===== src/rtl/uart_rx_fifo.sv =====
// UART 8N1 receiver with an 8-deep first-word-fall-through byte FIFO.
// rxd is double-synchronised. All frame timing is measured from the detected
// start edge: the start bit is checked at mid-bit, and each data bit and the
// stop bit are then sampled one full bit period after the previous sample.
module uart_rx_fifo #(
  parameter int CLKS_PER_BIT = 217,
  parameter int FIFO_AW      = 3
) (
  input  logic               clk,
  input  logic               resetn,
  input  logic               rxd,
  input  logic               rd_en,
  output logic [7:0]         rd_data,
  output logic               rd_valid,
  output logic [FIFO_AW:0]   count,
  output logic               rx_busy,
  output logic               overrun,
  output logic               frame_err,
  input  logic               clr_err
);

  localparam int DEPTH = 1 << FIFO_AW;
  localparam int CW    = $clog2(CLKS_PER_BIT);
  localparam logic [CW-1:0]      HALF_M1 = CW'(CLKS_PER_BIT / 2 - 1);
  localparam logic [CW-1:0]      FULL_M1 = CW'(CLKS_PER_BIT - 1);
  localparam logic [FIFO_AW:0]   FULL_CNT = (FIFO_AW + 1)'(DEPTH);

  typedef enum logic [2:0] {IDLE, START, DATA, STOP, WAIT_HIGH} state_t;

  logic               sync1_q, rx_s_q;
  state_t             state_q, state_d;
  logic [CW-1:0]      clk_cnt_q, clk_cnt_d;
  logic [2:0]         bit_idx_q, bit_idx_d;
  logic [7:0]         shift_q, shift_d;
  logic [FIFO_AW-1:0] wr_ptr_q, wr_ptr_d, rd_ptr_q, rd_ptr_d;
  logic [FIFO_AW:0]   count_q, count_d;
  logic               overrun_q, overrun_d, frame_err_q, frame_err_d;
  logic               push, stop_bad, pop, full, wr_en;
  logic [7:0]         mem [DEPTH];

  // Receive FSM next-state: counter, bit index, shift register, push/error strobes.
  always_comb begin
    state_d   = state_q;
    clk_cnt_d = clk_cnt_q + CW'(1);
    bit_idx_d = bit_idx_q;
    shift_d   = shift_q;
    push      = 1'b0;
    stop_bad  = 1'b0;
    case (state_q)
      IDLE: begin
        clk_cnt_d = '0;
        if (!rx_s_q) state_d = START;
      end
      START: begin
        if (clk_cnt_q == HALF_M1) begin
          clk_cnt_d = '0;
          bit_idx_d = '0;
          // A start bit that is high again at mid-bit was only a glitch.
          state_d   = rx_s_q ? IDLE : DATA;
        end
      end
      DATA: begin
        if (clk_cnt_q == FULL_M1) begin
          clk_cnt_d          = '0;
          shift_d[bit_idx_q] = rx_s_q;
          bit_idx_d          = bit_idx_q + 3'd1;
          if (bit_idx_q == 3'd7) state_d = STOP;
        end
      end
      STOP: begin
        if (clk_cnt_q == FULL_M1) begin
          clk_cnt_d = '0;
          if (rx_s_q) begin
            push    = 1'b1;
            state_d = IDLE;
          end else begin
            stop_bad = 1'b1;
            state_d  = WAIT_HIGH;
          end
        end
      end
      WAIT_HIGH: begin
        // Hold here through a break so it is reported only once.
        clk_cnt_d = '0;
        if (rx_s_q) state_d = IDLE;
      end
      default: state_d = IDLE;
    endcase
  end

  // FIFO bookkeeping and sticky error flags (a set beats clr_err in the same cycle).
  always_comb begin
    pop      = rd_en && (count_q != '0);
    full     = (count_q == FULL_CNT);
    // A pop in the same cycle frees the slot the push needs.
    wr_en    = push && (!full || pop);
    wr_ptr_d = wr_en ? wr_ptr_q + FIFO_AW'(1) : wr_ptr_q;
    rd_ptr_d = pop   ? rd_ptr_q + FIFO_AW'(1) : rd_ptr_q;
    count_d  = count_q;
    if (wr_en && !pop)      count_d = count_q + (FIFO_AW + 1)'(1);
    else if (!wr_en && pop) count_d = count_q - (FIFO_AW + 1)'(1);
    overrun_d   = (push && full && !pop) ? 1'b1 : (clr_err ? 1'b0 : overrun_q);
    frame_err_d = stop_bad ? 1'b1 : (clr_err ? 1'b0 : frame_err_q);
  end

  // State registers; synchroniser resets high so reset release is not a start edge.
  always_ff @(posedge clk or negedge resetn) begin
    if (!resetn) begin
      sync1_q     <= 1'b1;
      rx_s_q      <= 1'b1;
      state_q     <= IDLE;
      clk_cnt_q   <= '0;
      bit_idx_q   <= '0;
      shift_q     <= '0;
      wr_ptr_q    <= '0;
      rd_ptr_q    <= '0;
      count_q     <= '0;
      overrun_q   <= 1'b0;
      frame_err_q <= 1'b0;
    end else begin
      sync1_q     <= rxd;
      rx_s_q      <= sync1_q;
      state_q     <= state_d;
      clk_cnt_q   <= clk_cnt_d;
      bit_idx_q   <= bit_idx_d;
      shift_q     <= shift_d;
      wr_ptr_q    <= wr_ptr_d;
      rd_ptr_q    <= rd_ptr_d;
      count_q     <= count_d;
      overrun_q   <= overrun_d;
      frame_err_q <= frame_err_d;
    end
  end

  // FIFO storage; the completed byte is written on the stop-sample edge.
  always_ff @(posedge clk) begin
    if (wr_en) mem[wr_ptr_q] <= shift_q;
  end

  assign rd_valid  = (count_q != '0);
  assign rd_data   = rd_valid ? mem[rd_ptr_q] : 8'h00;
  assign count     = count_q;
  assign rx_busy   = (state_q != IDLE);
  assign overrun   = overrun_q;
  assign frame_err = frame_err_q;

endmodule

===== config.mk =====
export PLATFORM = ihp-sg13g2
export DESIGN_NAME = uart_rx_fifo
export DESIGN_NICKNAME = d
export VERILOG_FILES = /design/src/rtl/uart_rx_fifo.sv
export SDC_FILE = /design/constraint.sdc
export NUM_CORES = 1
export LEC_CHECK = 0
export BUFFER_PORTS_ARGS = -buffer_cell sg13g2_buf_2
export CAP_MARGIN = 5
export CORE_ASPECT_RATIO = 0.6
export CORE_MARGIN = 22
export CORE_UTILIZATION = 45
export DETAILED_ROUTE_END_ITERATION = 10
export PLACE_DENSITY_LB_ADDON = 0.12
export SYNTH_ARGS = -nofsm -noshare
export SYNTH_HDL_FRONTEND = slang
export SYNTH_SLANG_ARGS = --single-unit
export TNS_END_PERCENT = 10

===== constraint.sdc =====
create_clock -name clk -period 2.29 [get_ports clk]
set_input_delay 0.1145 -clock clk [delete_from_list [all_inputs] [get_ports clk]]
set_output_delay 0.1145 -clock clk [all_outputs]
set_load 0.02 [all_outputs]

==> Word level (Yosys, flattened, before mapping) <==
Memory sizes are Yosys's and may differ from the RTL's.
Index checks and enable logic that the tools add are counted.
{ "classes": {"addsub": 6, "n_lt_le_gt_ge": 2, "n_eq_ne": 14, "n_mux": 32, "n_reduce_logical": 23} }
{ "ops": {"columns": ["cell", "count"], "rows": [
  ["$mux 3", 9],
  ["$mux 8", 3],
  ["$pmux 8 s3", 1],
  ["$pmux 3 s5", 1],
  ["$mux 1", 12],
  ["$ne 2x2->1 const B", 6],
  ["$add 3x1->3 const B", 3],
  ["$add 8x1->8 const B", 1],
  ["$bwmux 8", 1],
  ["$eq 8x7->1 const B", 1],
  ["$eq 8x8->1 const B", 1],
  ["$mux 4", 2],
  ["$reduce_bool 2->1", 4],
  ["$logic_and 1x1->1", 7],
  ["$eq 3x2->1 const B", 2],
  ["$eq 3x3->1 const B", 2],
  ["$pmux 3 s2", 1],
  ["$reduce_and 6->1", 1],
  ["$add 4x1->4 const B", 1],
  ["$eq 4x4->1 const B", 1],
  ["$lt 3x4->1 const B", 1],
  ["$reduce_bool 4->1", 1],
  ["$reduce_or 2->1", 2],
  ["$sub 4x1->4 const B", 1],
  ["other kinds (10)", 12]
]} }
{ "word_totals": {"reg_bits": 36, "ram_bits": 64, "input_bits": 5, "output_inout_bits": 16, "word_cells": 89, "n_memories": 1} }
{ "mem_list": {"columns": ["memory", "words", "word_bits", "read_ports", "rd_clocked_by_memory_dff", "wr", "line_no", "source"], "rows": [
  ["mem", 8, 8, 1, 0, 1, "39", "logic [7:0] mem [DEPTH];"]
]} }

==> Logic depth before layout (Yosys ltp) <==
{ "logic_depth": {"depth_word": 8, "ltp_mapped": 9} }

==> Worst setup path after synthesis <==
No wires, ideal clock.
{ "synth_path": {"path_kind": "reg2reg", "start": "register clk_cnt_q[2]", "end": "memory mem[0][2]", "setup_time_ns": 0.122, "arrival_time_ns": 1.247, "t_required_ns": 2.168, "slack_ns": 0.921, "stages_incl_launch_ff": 10, "path_buffers": 4, "period_less_slack_ns": 1.369, "cell_sequence": "dfrbpq_1 -> nand3b_1 -> buf_8 -> or3_1 -> buf_2 -> nor3_2 -> buf_4 -> and3_1 -> buf_4 -> mux2_1"} }
{ "synth_between": {"elab_chain_len": 6} }
{ "synth_rtl": {"columns": ["item", "line_no", "source"], "rows": [
  ["start: declaration", "32", "logic [CW-1:0] clk_cnt_q, clk_cnt_d;"],
  ["start signal: assignment", "124", "clk_cnt_q <= clk_cnt_d;"],
  ["$eq 8x8->1", "71", "if (clk_cnt_q == FULL_M1) begin"],
  ["$mux 1", "71", null],
  ["$mux 1", "49", "case (state_q)"],
  ["$logic_and 1x1->1", "96", "wr_en = push && (!full || pop);"],
  ["$mux 1", "137", "if (wr_en) mem[wr_ptr_q] <= shift_q;"],
  ["$mux 1 (not written as such)", "137", null],
  ["end: declaration", "39", null]
]} }
Every way passes these cells.

==> Worst setup path in the final report <==
{ "layout_path": {"start": "register state_q[0]", "end": "memory mem[3][4]"} }
{ "layout_between": {"elab_chain_len": 5} }
{ "layout_rtl": {"columns": ["item", "line_no", "source"], "rows": [
  ["start: declaration", "31", "state_t state_q, state_d;"],
  ["start signal: assignment", "123", "state_q <= state_d;"],
  ["$eq 3x2->1", "49", null],
  ["$mux 1", "49", null],
  ["$logic_and 1x1->1", "96", null],
  ["$mux 1", "137", null],
  ["$mux 1 (not written as such)", "137", null]
]} }
Every way passes these cells.

==> summary.txt <==
Outcome
  – Outcome: finished, violations left
  – Failing checks: fanout limit

Clock tree
  – Maximum clock insertion buffer count: 2
  – Num CTS Buffers: 17
  – Post_cts resized: 0
  – CTS Sinks: 100
  – Clock-pin slew on the worst setup and hold paths: 0.03 ns
  – CTS tree: built
  – CTS root buf: buf_8
  – Clock Latency Late Sink: 0.30 ns
  – H-tree depth: 4

Routing
  – Drc violations: 0
  – Remaining antenna violation count: 0
  – Routed WL per cell: 29.21 um
  – Aggregate routed wire length: 14,810 um
  – Vias per cell: 6.174
  – DRT Pass-1 Iters: 4
  – Routed via count: 3,130
  – 1st-iter DRT viols: 165
  – Metal4 wire len: 252 um
  – Metal3 wire length: 7990 um
  – Top Layer Used: Metal5
  – DRT Metal2 WL: 6560 um

Worst setup path
  – CP Max Fanout: 8
  – Buf/Inv on CP: 0
  – Setup crit start: state_q[0]
  – Startpoint Class: register
  – Slowest stage delay, CP: 0.65 ns
  – Reg2reg start: state_q[0]
  – WP data arrival: 2.15 ns
  – Crit path max-delay cell type: nand4_1
  – CP endpoint kind: register
  – Crit path cell chain: nand3b_1, or3_1, nor3_2, nand4_1, mux2_1
  – Largest delay contributor family on the critical path: simple AND/OR/NAND/NOR gates
  – Crit Path Class: register to register
  – WP data required: 2.46 ns

Cells and area
  – Share of cells above drive strength 1: 0.08284
  – Antenna Cells: 0
  – Layout area overhead: 13.59%
  – Final core utilization: 0.5277
  – Nets: 502
  – # fillers: 1,028

Logic synthesis
  – Simple-gate share of the synthesized area: 0.1148
  – Cell count after synthesis: 402
  – Ys flop type: dfrbpq_1
  – Mean Syn Cell Area: 22.25 sq um
  – XOR/XNOR Fraction of Synth Area: 0.02434
  – Synthesized area: 8945 sq um
  – Mux share of post-synthesis cell area: 0.2122
  – Area fraction in compound gates after synthesis: 0.03264
  – Largest family of logic cells by synthesized area: multiplexers
  – Synth unique cells: 33
  – Synth Warn #: 1
  – Post-synthesis sequential area ratio: 0.5477
  – Yosys reg bits: 100

GRT
  – Number of global-route vias before repair: 3,442
  – Antenna violations before repair: 0
  – Grt ovf: 0
  – Largest net degree at the start of global routing: 17
  – GRT Overall Usage: 0.06089
  – First-pass GRT wire length: 23,640 um

STA
  – Fmax: 506.0 MHz
  – Post-Route Setup TNS: 0 ns
  – Hold Vio Cnt, Final: 0
  – Worst-Margin Slew: 0.7145 ns
  – Setup-failing EPs final: 0
  – Slew HR: 0.7150
  – Final Cycle Share: 0.8631
  – Max-fanout violation count: 1
  – Fin crit period: 1.976 ns
  – Worst Skew: 0.005443 ns
  – RSZ-0062 raised after global routing: false
  – Pins Over Slew Limit: 0

Floorplan
  – I/O Pins: 21
  – Well tap count: 0
  – Die Area: 34,630 sq um
  – CORE AREA: 19,250 sq um
  – Initial Util: 0.4646
  – FP Rows: 28
  – Die Wd: 226.0 um
  – Die height: 153.2 um

Placement
  – Detailed placer's ending HPWL: 11,060 um
  – IO buf count: 20
  – Routability cong.: 0.4950

Power
  – Max IR drop VDD: 4.725 mV
  – PD cells: 479.1 nW/um^2
  – Static leakage: 629.5 nW

Hold path
  – Min-delay worst type: input pin to async pin

Job
  – Max Cap Viol: 0
[where the power goes]
group | internal (mW) | switching (mW)
sequential | 2.49 | 0.116
clock | 1.06 | 0.528
combinational | 0.420 | 0.249
[worst paths after layout]
| path | slack [ns] | to | depth (start not counted) |
|---|---|---|---|
| worst max-delay path | 0.31 | mem[3][4] | 5 |
| max in group asynchronous | 1.72 | clk_cnt_q[3] | 3 |
| worst max register to register | 0.31 | mem[3][4] | 5 |
| worst min-delay path | 0.04 | shift_q[6] | 1 |
| worst min register to register | 0.19 | rx_s_q | 0 |
| min in group clk | 0.09 | rd_ptr_q[0] | 3 |
[cell families after synthesis]
| family | count (synthesis) |
|---|---|
| buffers and inverters | 57 |
| xor gates and xnor gates | 15 |
| AOI/OAI and AO/OA | 30 |
| muxes | 87 |
| and+or+nand+nor | 112 |
| DFF | 100 |
| other | 1 |
[routing by layer]
layer   global-route usage  vias to the layer above
Metal3              0.1187                       61
Metal4            0.001536                        2
Metal2              0.1231                     1427
Metal5                   0                        -
Metal1                   -                     1640
[what timing repair did]
action,in CTS,in global routing
endpoints found under the setup margin,0,8
hold buffers,2,0
endpoints found under the hold margin,2,0
setup buffers,0,1
[area by class of cell]
class | count | area (sq um) | share of cell area
Clock buffer | 17 | 749.3 | 0.07375
Clock inverter | 12 | 65.32 | 0.006429
Inverter | 14 | 79.83 | 0.007857
Multi-Input combinational cell | 244 | 3435 | 0.3380
Sequential cell | 100 | 4899 | 0.4821
Tie cell | 64 | 464.5 | 0.04571
Timing Repair Buffer | 56 | 468.1 | 0.04607
[sequential cells by signal, indices dropped and copies added, names as in the netlist]
signal,count
bit_idx_q,3
clk_cnt_q,8
count,4
frame_err,1
mem,64
overrun,1
rd_ptr_q,3
rx_s_q,1
shift_q,8
state_q,3
sync1_q,1
wr_ptr_q,3
[cell usage after synthesis, types with 2 or more instances]
cell | instances | share of area
nor4_1 | 7 | 0.0085
xor2_1 | 5 | 0.0081
mux4_1 | 16 | 0.068
a21oi_1 | 16 | 0.016
or2_1 | 2 | 0.0020
nand2_1 | 20 | 0.016
buf_4 | 14 | 0.023
dfrbpq_1 | 100 | 0.55
inv_1 | 12 | 0.0073
buf_8 | 6 | 0.016
nand4_1 | 11 | 0.013
xnor2_1 | 10 | 0.016
mux2_1 | 71 | 0.14
buf_1 | 16 | 0.013
nand3b_1 | 4 | 0.0057
nand3_1 | 15 | 0.015
o21ai_1 | 7 | 0.0071
a21o_1 | 2 | 0.0028
nand2b_1 | 14 | 0.014
or3_1 | 2 | 0.0028
inv_2 | 2 | 0.0016
a22oi_1 | 4 | 0.0049
nor2_1 | 20 | 0.016
nor2b_1 | 6 | 0.0061
buf_2 | 7 | 0.0071
nor3_1 | 6 | 0.0061
[worst reg2reg max path: stages, from the launching register on]
cell	delay (ns)
dfrbpq_1	0.25
nand3b_1	0.20
or3_1	0.25
nor3_2	0.24
nand4_1	0.65
mux2_1	0.27
[cell usage in the layout, fill, tap and decap left out, drive strengths merged]
master / n
buf: 71
nand2b: 14
nor2b: 6
and2: 1
nand2: 20
dlygate4sd3: 2
inv: 26
and3: 1
a21o: 2
mux4: 16
o21ai: 7
nand4: 11
a22oi: 4
nand3b: 4
or2: 2
nor2: 20
nor4: 8
or4: 1
mux2: 71
nor3: 7
tiehi: 64
nand3: 15
or3: 2
a221oi: 1
xnor2: 10
xor2: 5
a21oi: 16
dfrbpq: 100
[metrics by stage]
stage	instance area [sq um]	hold WS, ns	power (mW)	setup slack, ns	std cells
6_report	10160	0.03514	4.868	0.3136	507
5_1_grt	10160	0.03211	5.019	0.04118	507
4_1_cts	10150	0.03604	4.900	0.1221	506
3_5_place_dp	9299	0.1859	3.301	0.1332	475
3_3_place_gp	9299	0.1841	3.292	0.2060	475
2_1_floorplan	9402	0.1653	3.169	0.9208	465
Note: power is estimated with default switching activity, not from simulation.
